$ cat config.mk
export PLATFORM = asap7
export DESIGN_NAME = mux_rr_sel_arbiter_flat
export DESIGN_NICKNAME = d
export VERILOG_FILES = /design/src/rtl/mux_rr_sel_arbiter_if.sv /design/src/rtl/mux_rr_sel_arbiter.sv /design/src/flat_wrapper.sv
export SDC_FILE = /design/constraint.sdc
export NUM_CORES = 1
export LEC_CHECK = 0
export BUFFER_PORTS_ARGS = -buffer_cell BUFx2_ASAP7_75t_R
export CAP_MARGIN = 20
export CORE_ASPECT_RATIO = 1.2
export CORE_MARGIN = 1
export CORE_UTILIZATION = 35
export CORNER = TC
export DETAILED_ROUTE_END_ITERATION = 10
export GPL_TIMING_DRIVEN = 0
export PLACE_DENSITY = 0.66
export SYNTH_ARGS = -nofsm -noshare
export SYNTH_HDL_FRONTEND = slang
export SYNTH_SLANG_ARGS = --single-unit
export TNS_END_PERCENT = 20
$ cat constraint.sdc
# times in ps, capacitances in fF
create_clock -name clk -period 290 [get_ports clk]
set_input_delay 14.5 -clock clk [delete_from_list [all_inputs] [get_ports clk]]
set_output_delay 14.5 -clock clk [all_outputs]
set_load 0.5 [all_outputs]
$ cat src/rtl/mux_rr_sel_arbiter_if.sv
// Handshake bundle between requesters and the mux-tree select arbiter.
// master = requester side, slave = arbiter side.
interface mux_rr_sel_arbiter_if #(
  parameter int unsigned N     = 8,
  parameter int unsigned SEL_W = 3
);
  logic [N-1:0]     req;
  logic             done;
  logic [SEL_W-1:0] sel;
  logic [N-1:0]     gnt;
  logic             gnt_valid;
  logic             preempt;

  modport master (output req, output done,
                  input  sel, input gnt, input gnt_valid, input preempt);
  modport slave  (input  req, input done,
                  output sel, output gnt, output gnt_valid, output preempt);
endinterface

$ cat src/rtl/mux_rr_sel_arbiter.sv
// Round-robin arbiter driving a shared binary mux tree's SEL bus, with
// settle cycles after every SEL change and a bounded grant tenure.
module mux_rr_sel_arbiter #(
  parameter int unsigned N          = 8,
  parameter int unsigned SEL_W      = 3,
  parameter int unsigned SETTLE_CYC = 1,
  parameter int unsigned MAX_HOLD   = 16
) (
  input  logic                 clk,
  input  logic                 rst_n,
  mux_rr_sel_arbiter_if.slave  bus
);

  localparam int unsigned CNT_W  = 4;
  localparam int unsigned HOLD_W = (MAX_HOLD > 1) ? $clog2(MAX_HOLD) : 1;
  localparam logic [CNT_W-1:0]  SETTLE_INIT = (SETTLE_CYC == 0) ? '0 : CNT_W'(SETTLE_CYC - 1);
  localparam logic [HOLD_W-1:0] HOLD_LAST   = HOLD_W'(MAX_HOLD - 1);

  typedef enum logic [1:0] {S_IDLE, S_SETTLE, S_GRANT} state_t;

  state_t             state_q, state_d;
  logic [SEL_W-1:0]   sel_q, sel_d;
  logic [SEL_W-1:0]   ptr_q, ptr_d;
  logic [HOLD_W-1:0]  hold_q, hold_d;
  logic [CNT_W-1:0]   settle_q, settle_d;
  logic [N-1:0]       gnt_q, gnt_d;
  logic               gnt_valid_q, gnt_valid_d;
  logic               preempt_q, preempt_d;

  logic [SEL_W-1:0]   win_idx;
  logic [SEL_W-1:0]   scan_idx;
  logic [N-1:0]       sel_onehot;
  logic               owner_req;
  logic               others_req;

  // Scan downward from the farthest offset so the nearest request to ptr wins.
  always_comb begin
    win_idx  = ptr_q;
    scan_idx = ptr_q;
    for (int j = int'(N) - 1; j >= 0; j--) begin
      scan_idx = ptr_q + SEL_W'(j);
      if (bus.req[scan_idx]) win_idx = scan_idx;
    end
  end

  assign sel_onehot = N'(1) << sel_q;
  assign owner_req  = bus.req[sel_q];
  assign others_req = |(bus.req & ~sel_onehot);

  always_comb begin
    state_d     = state_q;
    sel_d       = sel_q;
    ptr_d       = ptr_q;
    hold_d      = hold_q;
    settle_d    = settle_q;
    gnt_d       = '0;
    gnt_valid_d = 1'b0;
    preempt_d   = 1'b0;
    unique case (state_q)
      S_IDLE: begin
        if (|bus.req) begin
          sel_d = win_idx;
          if (SETTLE_CYC != 0) begin
            state_d  = S_SETTLE;
            settle_d = SETTLE_INIT;
          end else begin
            state_d     = S_GRANT;
            hold_d      = '0;
            gnt_d       = N'(1) << win_idx;
            gnt_valid_d = 1'b1;
          end
        end
      end
      S_SETTLE: begin
        if (!owner_req) begin
          state_d = S_IDLE;
        end else if (settle_q == '0) begin
          state_d     = S_GRANT;
          hold_d      = '0;
          gnt_d       = sel_onehot;
          gnt_valid_d = 1'b1;
        end else begin
          settle_d = settle_q - CNT_W'(1);
        end
      end
      S_GRANT: begin
        // A normal release takes precedence over the hold-limit preempt.
        if (bus.done || !owner_req) begin
          state_d = S_IDLE;
          ptr_d   = sel_q + SEL_W'(1);
        end else if ((hold_q == HOLD_LAST) && others_req) begin
          state_d   = S_IDLE;
          ptr_d     = sel_q + SEL_W'(1);
          preempt_d = 1'b1;
        end else begin
          gnt_d       = sel_onehot;
          gnt_valid_d = 1'b1;
          if (hold_q != HOLD_LAST) hold_d = hold_q + HOLD_W'(1);
        end
      end
      default: state_d = S_IDLE;
    endcase
  end

  always_ff @(posedge clk or negedge rst_n) begin
    if (!rst_n) begin
      state_q     <= S_IDLE;
      sel_q       <= '0;
      ptr_q       <= '0;
      hold_q      <= '0;
      settle_q    <= '0;
      gnt_q       <= '0;
      gnt_valid_q <= 1'b0;
      preempt_q   <= 1'b0;
    end else begin
      state_q     <= state_d;
      sel_q       <= sel_d;
      ptr_q       <= ptr_d;
      hold_q      <= hold_d;
      settle_q    <= settle_d;
      gnt_q       <= gnt_d;
      gnt_valid_q <= gnt_valid_d;
      preempt_q   <= preempt_d;
    end
  end

  assign bus.sel       = sel_q;
  assign bus.gnt       = gnt_q;
  assign bus.gnt_valid = gnt_valid_q;
  assign bus.preempt   = preempt_q;

endmodule
$ cat src/flat_wrapper.sv
// flat-port wrapper written by rule: the top's interface ports become plain ports
module mux_rr_sel_arbiter_flat 
#(
  parameter int unsigned N          = 8,
  parameter int unsigned SEL_W      = 3,
  parameter int unsigned SETTLE_CYC = 1,
  parameter int unsigned MAX_HOLD   = 16
)
  (clk, rst_n, bus_req, bus_done, bus_sel, bus_gnt, bus_gnt_valid, bus_preempt);
  mux_rr_sel_arbiter_if #(.N(N), .SEL_W(SEL_W)) bus_i ();
  input  logic clk;
  input  logic rst_n;
  input wire logic [$bits(bus_i.req)-1:0] bus_req;
  input wire logic [$bits(bus_i.done)-1:0] bus_done;
  output wire logic [$bits(bus_i.sel)-1:0] bus_sel;
  output wire logic [$bits(bus_i.gnt)-1:0] bus_gnt;
  output wire logic [$bits(bus_i.gnt_valid)-1:0] bus_gnt_valid;
  output wire logic [$bits(bus_i.preempt)-1:0] bus_preempt;
  assign bus_i.req = bus_req;
  assign bus_i.done = bus_done;
  assign bus_sel = bus_i.sel;
  assign bus_gnt = bus_i.gnt;
  assign bus_gnt_valid = bus_i.gnt_valid;
  assign bus_preempt = bus_i.preempt;
  mux_rr_sel_arbiter #(.N(N), .SEL_W(SEL_W), .SETTLE_CYC(SETTLE_CYC), .MAX_HOLD(MAX_HOLD)) u_core (.clk(clk), .rst_n(rst_n), .bus(bus_i));
endmodule
; Yosys cells after proc, flatten, opt, wreduce, memory -nomap -nowiden
; Index checks and enable logic that the tools add are counted.
[classes]
addsub = 10
multipliers = 0
div_mod_pow = 0
n_lt_le_gt_ge = 9
n_eq_ne = 13
shifts = 1
muxes = 57
n_bitwise = 2
n_reduce_logical = 15
[op_table]
columns = cell, n
row1 = < comparator 3 x 4 -> 1 bit (second input constant), 9
row2 = 2-to-1 mux 4 bit, 8
row3 = 2-to-1 mux 8 bit, 4
row4 = 2-to-1 mux 3 bit, 10
row5 = binary-select mux 1 bit (select 3 bit), 9
row6 = 2-to-1 mux 1 bit, 16
row7 = one-hot mux 4 bit (2 select lines), 2
row8 = one-hot mux 8 bit (2 select lines), 1
row9 = OR reduction 8 bit, 2
row10 = adder 3 bit (second input constant), 4
row11 = 2-to-1 mux 2 bit, 5
row12 = bitwise AND 8 bit, 1
row13 = inequality test 2 x 1 -> 1 bit (second input constant), 4
row14 = NOT 8 bit, 1
row15 = left shift 1 x 3 -> 8 bit (first input constant), 1
row16 = adder 3 x 1 -> 3 bit (second input constant), 2
row17 = adder 3 x 2 -> 3 bit (second input constant), 2
row18 = inequality test 2 bit (second input constant), 3
row19 = one-hot mux 2 bit (3 select lines), 1
row20 = AND reduction 6 bit, 1
row21 = nonzero test 2 bit, 3
row22 = adder 4 x 1 -> 4 bit (second input constant), 1
row23 = == test 4 bit (second input constant), 1
row24 = zero test 4 bit, 1
row25 = 14 further kinds, 15
[word_totals]
regBits = 26
latchBits = 0
ram_bits = 0
mem_bits_ro = 0
input_bits = 11
out_inout_bits = 13
word_cells = 115
n_memories = 0

; Logic depth before layout (Yosys ltp)
; Gate-level depths: netlist of the first run.
[depth]
word_depth = 11
ltp_mapped = 9
mapped_depth_nobuf = 7

; Least setup slack after synthesis of the first run
; Ideal clock, no wire load.
[synth_timing]
path_kind = reg2reg
startpoint = register u_core.sel_q[1] (netlist: u_core.bus.sel[1])
endpoint = register u_core.settle_q[1]
setup_time_ps = 24.9
arrival_time_ps = 301.5
t_required_ps = 265.1
path_slack_ps = -36.4
stages_incl_launch_ff = 10
path_buffers = 2
synth_period_minus_slack_ps = 326.4
path_cell_list = DFFASRHQNx1 -> BUFx6f -> OR2x2 -> OA211x2 -> OR4x1 -> AND2x4 -> OA22x2 -> BUFx3 -> OA211x2 -> AOI21x1
[synth_between]
elab_chain_len = 4
[synth_rtl]
columns = element, line
row1 = "start, declared", mux_rr_sel_arbiter.sv:22  ; logic [SEL_W-1:0] sel_q, sel_d;
row2 = "start signal, assigned", mux_rr_sel_arbiter.sv:117  ; sel_q <= sel_d;
row3 = binary-select mux 1 bit (select 3 bit), mux_rr_sel_arbiter.sv:47  ; assign owner_req = bus.req[sel_q];
row4 = 2-to-1 mux 1 bit (not written as such), mux_rr_sel_arbiter.sv:47
row5 = inequality test 2 x 1 -> 1 bit (no source line), n/a
row6 = AND reduction 4 bit (no source line), n/a
row7 = "end signal, assigned", mux_rr_sel_arbiter.sv:120  ; settle_q <= settle_d;
row8 = "end, declared", mux_rr_sel_arbiter.sv:25  ; logic [CNT_W-1:0] settle_q, settle_d;
; No other way between the ends. The select of a mux whose other input is x is not followed.
; A chain may end at the register's enable or synchronous reset.

; Final worst setup path of the first run
[layout_timing]
startpoint = register u_core.ptr_q[1]
endpoint = register u_core.sel_q[0] (netlist: u_core.bus.sel[0])
[layout_between]
elab_chain_len = 11
word_cells_on_any_way = 31
classes_between = add/sub: 7 / mux: 24
[layout_rtl]
columns = element, line
row1 = "start, declared", mux_rr_sel_arbiter.sv:23  ; logic [SEL_W-1:0] ptr_q, ptr_d;
row2 = "start signal, assigned", mux_rr_sel_arbiter.sv:118  ; ptr_q <= ptr_d;
row3 = adder 3 bit, mux_rr_sel_arbiter.sv:41  ; scan_idx = ptr_q + SEL_W'(j);
row4 = binary-select mux 1 bit (select 3 bit), mux_rr_sel_arbiter.sv:42  ; if (bus.req[scan_idx]) win_idx = scan_idx;
row5 = 2-to-1 mux 1 bit (not written as such), mux_rr_sel_arbiter.sv:42
row6 = 2-to-1 mux 3 bit (7 in series), mux_rr_sel_arbiter.sv:42
row7 = 2-to-1 mux 3 bit (*), mux_rr_sel_arbiter.sv:42
; Mark *: on every way between the ends. The rest lies on a longest branch, timed or not. The select of a mux whose other input is x is not followed.

==> results of run 1 <==
per-stage QoR:
step,area [sq um],TNS [ps]
6_report,41.9,-537
5_1_grt,41.9,-687
4_1_cts,41.3,-433
3_5_place_dp,39.1,-581
3_3_place_gp,39.1,-550
2_1_floorplan,35.2,-271
area by class of cell:
type	instances	share of cell area [%]
buffer	14	4.17
multi-input combinational	196	50.3
sequential	26	23.5
clock buffer	3	0.522
tie	26	2.71
tap	78	5.43
timing repair buffer	47	9.39
inverter	35	3.97
final timing paths:
kind                                              start                        endpoint  slack (ps)
hold / removal                                    rst_n  u_core.settle_q[1]$_DFFE_PN0P_           3
min in group clk                               bus_done    u_core.bus.preempt$_DFF_PN0_           6
setup / recovery            u_core.ptr_q[1]$_DFFE_PN0P_   u_core.bus.sel[0]$_DFFE_PN0P_         -44
setup reg to reg            u_core.ptr_q[1]$_DFFE_PN0P_   u_core.bus.sel[0]$_DFFE_PN0P_         -44
hold reg to reg            u_core.hold_q[3]$_DFFE_PN0P_    u_core.hold_q[3]$_DFFE_PN0P_          57
max in group asynchronous                         rst_n     u_core.bus.gnt[0]$_DFF_PN0_         257
power by group through the flow:
stage                     Clock, uW  Sequential (uW)  Combinational, uW
after floorplan                   0              143                750
after global placement            0              146                834
after detailed placement          0              146                840
after CTS                      42.3              144                931
after global routing           46.0              145                996
final                          41.6              144                957
cell usage in the layout (no fill, tap or decap), types with 2 or more instances in the layout:
cell and instances:
OA21x2 18, BUFx6f 9, BUFx3 24, OR4x1 8, OAI21x1 12, AND2x4 2, AND4x1 6, AOI21x1 6
AND2x2 5, XNOR2x2 6, INVx2 3, AOI211x1 3, OR2x2 7, OA22x2 2, NOR2x1 11, AND3x1 13
AO21x2 3, TIEHIx1 26, AO21x1 13, INVx1 30, NAND2x2 2, NOR3x1 4, BUFx2 29, AO221x1 3
NAND2x1 21, OR3x1 15, OA211x2 26, DFFASRHQNx1 26
logic make-up after synthesis:
group	after synthesis	synth area share (%)
other cells	1	0.129
xor+xnor	7	3.30
simple gates	98	27.3
flops	26	29.0
buf+inv	52	10.1
compound gates	90	30.2
repair_timing:
item / in CTS / in global routing
hold buffers: 2 / 0
cloned: 2 / 0
pin swaps: 17 / 16
endpoints found under the hold margin: 26 / 0
setup buffers: 17 / 5
gates resized for setup: 14 / 6
setup endpoints to repair: 21 / 23
sequential cells by signal, summed over array words and instances, names as in the netlist:
signal	count
u_core.state_q	2
u_core.bus.gnt	8
u_core.bus.sel	3
u_core.ptr_q	3
u_core.settle_q	4
u_core.bus.preempt	1
u_core.hold_q	4
u_core.bus.gnt_valid	1
worst max-delay path, stage by stage, from the launching register on:
cell	delay (ps)
DFFASRHQNx1	80
BUFx3	34
NAND2x1	12
OA211x2	42
OR3x1	35
AND2x4	23
OR4x1	36
OA211x2	35
OA211x2	35
metal layers:
metal | vias up | routed length (um) | global-route usage (%)
M1 | 1091 | - | -
M2 | 1590 | 280 | 14.6
M3 | 124 | 415 | 14.4
M4 | 20 | 49 | 1.08
M5 | 0 | 14 | 1.27
M6 | 0 | 0 | 0
M7 | - | 0 | 0
==> results.toml, run 1 <==
[global_route]
grt.total_usage_pct = 6.53
grt_max_degree = 27
grt_overflow = 0
grt_pass1_vias = 2519
grt_pass1_wl_mm = 1.21

[sta]
slew_viol_final = 0
rsz0062_at_grt = "true"
relSlewSlack_pct = 65.1
finalClockSkew_ps = 5.87
setup_viol = 22
holdWs_ps = 2.54
finalHoldViolations = 0
min_period_ps = 334
worstMarginPinSlew_ps = 112
post-route-period-util_pct = 115
setup_slack_ps = -44.0
fmax_mhz = 2990

[logic_synthesis]
synth_cells = 274
synth_top_area_share_pct = 29.0
synth_top_area_cell = "DFFASRHQNx1"
yosysMostFrequentCell = "INVx1"
ys_seq_area_share_pct = 29.0
ys_types = 35
avgSynthCellArea_sq_um = 0.124
async_flop_share_pct = 100
synth_top_cells_by_area = "DFFASRHQNx1, OA211x2, NAND2x1, OA21x2, OAI21x1"
ys_warn_count = 1
synth_seq_cells = 26
synth_common_cells = "INVx1, DFFASRHQNx1, OA211x2, NAND2x1, OA21x2"
ys.flop_type = "DFFASRHQNx1"
syn-cell-area_sq_um = 34.0

[critical_path]
reg2reg_depth = 8
arrival_ps = 385
cp_max_fo = 5
start_kind = "flop"
cp_data_required_time_ps = 341
critPathCaptureType = "flop"
worst-setup-path-type = "reg -> reg"

[pwr]
p_clk_share_pct = 3.6
total_power_uw = 1140
seq_power_share_pct = 12.6
netSwitchingPower_uw = 522
p_leak_uw = 0.0305
intPower_uw = 621
share_comb_of_total_power_pct = 83.8
p_per_area_mw_per_mm2 = 27200
ir_drop_mv = 6.03
netSwitchingFraction_pct = 45.7

[clocking]
numCtsBuffers = 3
clock_sinks = 26
cts_tree = "built"
cts-root-buf = "BUFx2"
clock_path_buffers = 2
clk_pin_slew_ps = 43
cts_max_level = 1
worstSkewPairLatency_ps = 52

[placed_design]
place_ws_ps = -49.1
dp_hpwl_um = 553
place_inst = 399
gp_congestion = 0.555
numPortBuffers = 22

[final_layout]
multi_input_area_sq_um = 21.1
num-fill-cells = 512
layoutNonFillerInstCount = 425
final_util_pct = 44.4
area.sequential_sq_um = 9.86
diodes = 0
drive_gt1_share_pct = 41.8
area_growth_pct = 23.2
num-nets-final = 360

[worst_hold_path]
min_path_type = "in -> async"

[detailed_routing]
wire_per_inst_um = 1.79
drtIter0Drc = 81
wl_um = 759
route.detailed.drc = 0
via_count = 2825
dr.pass1.iters = 4
avgViaCountPerCell = 6.65
antenna_left = 0

[outcome]
status = "complete, but fails checks"
violations = "negative setup slack"

[die]
start_util_pct = 36.1
die_h_um = 12.8
dieArea_sq_um = 141
fp-row-count = 39
die_w_um = 11.0
core_sq_um = 94.4
num_io_pins = 24

[job]
drv_cap = 0
Note: power is estimated with default switching activity, not from simulation.
==> run 2, diff against run 1 <==
--- a/config.mk
+++ b/config.mk
@@ -6,7 +6,6 @@
 export NUM_CORES = 1
 export LEC_CHECK = 0
 export BUFFER_PORTS_ARGS = -buffer_cell BUFx2_ASAP7_75t_R
-export CAP_MARGIN = 20
 export CORE_ASPECT_RATIO = 1.2
 export CORE_MARGIN = 1
 export CORE_UTILIZATION = 35
@@ -14,6 +13,7 @@
 export DETAILED_ROUTE_END_ITERATION = 10
 export GPL_TIMING_DRIVEN = 0
 export PLACE_DENSITY = 0.66
+export SKIP_LAST_GASP = 1
 export SYNTH_ARGS = -nofsm -noshare
 export SYNTH_HDL_FRONTEND = slang
 export SYNTH_SLANG_ARGS = --single-unit
==> run 2 against run 1 <==
Against the previous run:
- the flow still finishes with violations (negative setup slack)
- global-route usage about the same
- final area down 0.45%
- worst setup slack worse by 0.19 ps
- non-clock buffer count did not move
- core utilization shrank 0.20 points
- register-to-register slack is essentially flat
- die area unchanged
- sequential share of layout area rose by 0.11 points
- clock power hardly changed
- cell count stayed put
- via count shrank 2.6%
==> results.toml, run 2 (synthesis gave the netlist of run 1 again) <==
[outcome]
status = "complete, but fails checks"
violations = "negative setup slack"

[sta]
holdWs_ps = 3.17
rsz0062_at_grt = "true"
relSlewSlack_pct = 65.1
worstMarginPinSlew_ps = 112
setup_slack_ps = -44.2
min_period_ps = 334
slew_viol_final = 0
finalHoldViolations = 0
post-route-period-util_pct = 115
setup_viol = 23
finalClockSkew_ps = 5.57
fmax_mhz = 2990

[placed_design]
dp_hpwl_um = 553
place_inst = 399
numPortBuffers = 22
gp_congestion = 0.555

[final_layout]
final_util_pct = 44.2
drive_gt1_share_pct = 41.2
num-nets-final = 360
area_growth_pct = 22.6
layoutNonFillerInstCount = 425
final_common_cell = "INVx1"
diodes = 0
largest_register_ffs = 8
layout_common_cells = "INVx1, BUFx2"

[global_route]
grt_pass1_wl_mm = 1.20
global_route.usage.m4_pct = 1.08
grt_busiest_layer = "M2"
grt.total_usage_pct = 6.49
grt_pass1_vias = 2508
grt_overflow = 0
m2_usage_pct = 14.6
grt_max_degree = 27
m3_usage_pct = 14.3

[critical_path]
startpoint = "u_core.ptr_q[1]$_DFFE_PN0P_"
crit_slowest_cell = "DFFASRHQNx1"
start_kind = "flop"
path_cells = "BUFx3 > NAND2x1 > OA211x2 > OR3x1 > AND2x4 > OR4x1 > OA211x2 > OA211x2"
path_buf_inv = 1
cp_data_required_time_ps = 341
critPathCaptureType = "flop"
cpMostUsedCell = "OA211x2"
worst-setup-path-type = "reg -> reg"
r2r-start = "u_core.ptr_q[1]$_DFFE_PN0P_"
cp_max_fo = 5
rrSetupSlack_ps = -44
cpPeakStageDelay_ps = 80
arrival_ps = 385
path_delay_family = "compound AO/OA/AOI/OAI gates"

[clocking]
cts_tree = "built"
clk_pin_slew_ps = 44
worstSkewPairLatency_ps = 52
cts_max_level = 1
clock_path_buffers = 2
clock_sinks = 26
cts-root-buf = "BUFx2"
numCtsBuffers = 3

[detailed_routing]
drtIter0Drc = 89
antenna_left = 0
avgViaCountPerCell = 6.47
wire_per_inst_um = 1.77
via_count = 2751
dr.pass1.iters = 4
route.detailed.drc = 0
wl_um = 752

[pwr]
ir_drop_mv = 6.00
p_leak_uw = 0.0301
p_per_area_mw_per_mm2 = 27200

[die]
num_io_pins = 24
fp-row-count = 39
dieArea_sq_um = 141
core_sq_um = 94.4
die_w_um = 11.0
die_h_um = 12.8
start_util_pct = 36.1

[job]
drv_cap = 0

[worst_hold_path]
min_path_type = "in -> async"
==> run 2: changes by cell type in the layout (fill, tap and decap cells not counted) <==
cell	previous run	this run
AO21x2	3	2
BUFx3	24	26
NAND2x1	21	22
NAND2x2	2	1
AO21x1	13	14
BUFx6f	9	7
==> run 2: worst register-to-register path: cells and delay by family (launching register included) <==
family / cells / stage delay, ps
AND/OR/NAND/NOR: 4 / 107
flip-flops: 1 / 80
buffers and inverters: 1 / 35
AO/OA/AOI/OAI: 3 / 112
==> run 2: through the flow <==
step	total power (uW)	worst slack, ps	cell area, sq um	TNS, ps
2_1_floorplan	893	-34.4	35.2	-271
3_3_place_gp	980	-46.6	39.1	-550
3_5_place_dp	986	-49.1	39.1	-581
4_1_cts	1110	-42.0	41.2	-453
5_1_grt	1180	-51.4	41.7	-787
6_report	1130	-44.2	41.7	-605
==> run 2: timing repair <==
| action | CTS | global route |
|---|---|---|
| cloned | 2 | 0 |
| gates resized for setup | 10 | 4 |
| hold buffers | 2 | 0 |
| setup buffers | 17 | 5 |
| endpoints found under the hold margin | 26 | 0 |
| endpoints found under the setup margin | 21 | 23 |
| pin swaps | 15 | 11 |
==> run 2: worst paths after layout <==
kind,endpoint,cells after the start
min in group clk,u_core.bus.preempt$_DFF_PN0_,5
worst max register to register,u_core.bus.sel[0]$_DFFE_PN0P_,8
worst min register to register,u_core.hold_q[3]$_DFFE_PN0P_,1
worst max-delay path,u_core.bus.sel[0]$_DFFE_PN0P_,8
max in group asynchronous,u_core.ptr_q[1]$_DFFE_PN0P_,3
worst min-delay path,u_core.bus.sel[2]$_DFFE_PN0P_,3
==> run 2: final cells by class <==
cell class / instances / area, sq um
fillers: 513 / 52.7
multi-input cells: 196 / 21.0
flip-flops and latches: 26 / 9.86
repair buffers: 47 / 3.88
well taps: 78 / 2.27
plain buffers: 14 / 1.69
inverters: 35 / 1.66
tie cells: 26 / 1.14
clock buffers: 3 / 0.219
==> run 2: per-layer routing <==
metal,wire (um),share of wire [%]
M5,13,1.7
M2,285,38
M7,0,0
M4,41,5.5
M6,0,0
M3,412,55
==> run 2: where the power goes <==
group	internal (uW)	leakage, uW	total, uW	switching, uW
registers	122	0.00404	144	22.0
clock network	10.9	0.000205	41.7	30.8
logic	485	0.0258	949	465
==> run 3, diff against run 2 <==
--- a/config.mk
+++ b/config.mk
@@ -6,15 +6,13 @@
 export NUM_CORES = 1
 export LEC_CHECK = 0
 export BUFFER_PORTS_ARGS = -buffer_cell BUFx2_ASAP7_75t_R
-export CORE_ASPECT_RATIO = 1.2
 export CORE_MARGIN = 1
 export CORE_UTILIZATION = 35
 export CORNER = TC
 export DETAILED_ROUTE_END_ITERATION = 10
 export GPL_TIMING_DRIVEN = 0
-export PLACE_DENSITY = 0.66
+export PLACE_DENSITY = 0.64
 export SKIP_LAST_GASP = 1
 export SYNTH_ARGS = -nofsm -noshare
 export SYNTH_HDL_FRONTEND = slang
 export SYNTH_SLANG_ARGS = --single-unit
-export TNS_END_PERCENT = 20
==> constraint.sdc (replaced) <==
# times in ps, capacitances in fF
create_clock -name clk -period 380 [get_ports clk]
set_input_delay 19 -clock clk [delete_from_list [all_inputs] [get_ports clk]]
set_output_delay 19 -clock clk [all_outputs]
set_load 0.5 [all_outputs]
==> run 3 against run 2 <==
Against the previous run:
- the flow now finishes without violations
- combinational power is 33% lower
- sequential power is 24% lower
- clock-buffer cell count increased by 1
- sequential share of layout area grew 1.4 points
- worst hold slack better by 2.6 ps
- global-route usage shrank 0.41 points
- critical path type unchanged
- largest power group unchanged
- highest routed layer unchanged
==> results.toml, run 3 (synthesis gave the netlist of run 1 again) <==
[placed_design]
dp_hpwl_um = 536
place_inst = 393
placed_area_sq_um = 38.8
numPortBuffers = 22
gp_congestion = 0.539

[detailed_routing]
wire_per_inst_um = 1.69
route.detailed.drc = 0
drtIter0Drc = 102
via_count = 2598
avgViaCountPerCell = 6.51
antenna_left = 0
wl_um = 673
dr.pass1.iters = 4

[critical_path]
arrival_ps = 393
start_kind = "flop"
critPathCaptureType = "flop"
startpoint = "u_core.ptr_q[1]$_DFFE_PN0P_"
cp_data_required_time_ps = 430
cp_max_fo = 10
r2r-start = "u_core.ptr_q[1]$_DFFE_PN0P_"
worst-setup-path-type = "reg -> reg"

[final_layout]
layoutNonFillerInstCount = 399
fin_area_sq_um = 39.4
layout_common_cells = "BUFx2, INVx1, OA211x2, DFFASRHQNx1, TIEHIx1"
drive_gt1_share_pct = 36.1
final_common_cell = "BUFx2"
num-nets-final = 339
area_growth_pct = 15.7
diodes = 0
largest_register_ffs = 8
final_util_pct = 41.2

[clocking]
worstSkewPairLatency_ps = 51
cts-root-buf = "BUFx2"
clk_pin_slew_ps = 44
clock_sinks = 26
cts_setup_buffers = 0
cts_max_level = 1
cts_tree = "built"
numCtsBuffers = 3
clock_path_buffers = 2

[outcome]
status = "completed"

[sta]
slew_viol_final = 0
rsz0062_at_grt = "false"
fin_tns_setup_ps = 0
finalClockSkew_ps = 5.73
finalHoldViolations = 0
setup_viol = 0
relSlewSlack_pct = 64.7
worstMarginPinSlew_ps = 113
min_period_ps = 344
fmax_mhz = 2910
post-route-period-util_pct = 90.4

[pwr]
ir_drop_mv = 4.19
total_power_uw = 784
p_per_area_mw_per_mm2 = 19900
p_leak_uw = 0.0268

[job]
drv_cap = 0

[die]
core_sq_um = 95.5
die_h_um = 11.9
dieArea_sq_um = 141
die_w_um = 11.9
fp-row-count = 36
num_io_pins = 24
start_util_pct = 35.6

[global_route]
grt_max_degree = 27
grt.total_usage_pct = 6.09
grt_pass1_wl_mm = 1.12
grt_pass1_vias = 2423
grt_overflow = 0

[worst_hold_path]
min_path_type = "in -> async"
run 3: changes by cell type in the layout (fill, tap and decap cells not counted), moves of 2 or more:
cell    previous run  this run
BUFx2             29        34
BUFx3             26         5
AND3x1            13        15
BUFx6f             7         4
AO21x2             2         0
run 3: per-stage QoR:
stage / hold slack, ps / worst slack, ps
after detailed placement: 40.8 / 39.9
final: 5.76 / 36.4
after floorplan: -2.16 / 53.6
after CTS: 7.37 / 37.1
after global placement: 40.5 / 42.9
after global routing: 8.32 / 22.8
run 3: final cells by class:
type / count / area, sq um
Inverter: 35 / 1.65
Sequential cell: 26 / 9.86
Multi-Input combinational cell: 195 / 20.7
Fill cell: 515 / 56.2
Clock buffer: 4 / 0.394
Buffer: 17 / 1.79
Tap cell: 72 / 2.10
Timing Repair Buffer: 24 / 1.75
Tie cell: 26 / 1.14
run 3: final timing paths:
| check | to | slack (ps) | cells after the start |
|---|---|---|---|
| min in group clk | u_core.bus.preempt$_DFF_PN0_ | 9 | 5 |
| setup / recovery | u_core.bus.sel[0]$_DFFE_PN0P_ | 36 | 8 |
| hold reg to reg | u_core.hold_q[3]$_DFFE_PN0P_ | 57 | 1 |
| setup reg to reg | u_core.bus.sel[0]$_DFFE_PN0P_ | 36 | 8 |
| hold / removal | u_core.settle_q[0]$_DFFE_PN0P_ | 6 | 3 |
| max in group asynchronous | u_core.bus.gnt[1]$_DFF_PN0_ | 341 | 3 |
run 3: worst max-delay path, stage by stage, from the launching register on:
cell and delay (ps):
DFFASRHQNx1 74, BUFx6f 30, BUFx2 32, OA211x2 38, OR3x1 35, AND2x4 24, OR4x1 37, OA211x2 35
OA211x2 35
run 3: report_power, final:
group | switching (uW) | internal, uW
Clock | 23.5 | 17.0
Combinational | 331 | 304
Sequential | 15.8 | 93.0
Total | 371 | 414
run 3: timing repair:
action | in CTS | in global routing
hold buffers | 2 | 0
gates resized for setup | 0 | 0
endpoints found under the hold margin | 26 | 0
run 3: per-layer routing:
metal / wire [um] / global-route usage, % / part of all wire (%) / vias up
M6: 0 / 0 / 0 / 0
M1: - / - / - / 1048
M2: 259 / 14.5 / 38 / 1413
M4: 53 / 0.814 / 7.9 / 11
M7: 0 / 0 / 0 / -
M5: 13 / 1.45 / 1.9 / 0
M3: 346 / 12.8 / 51 / 126
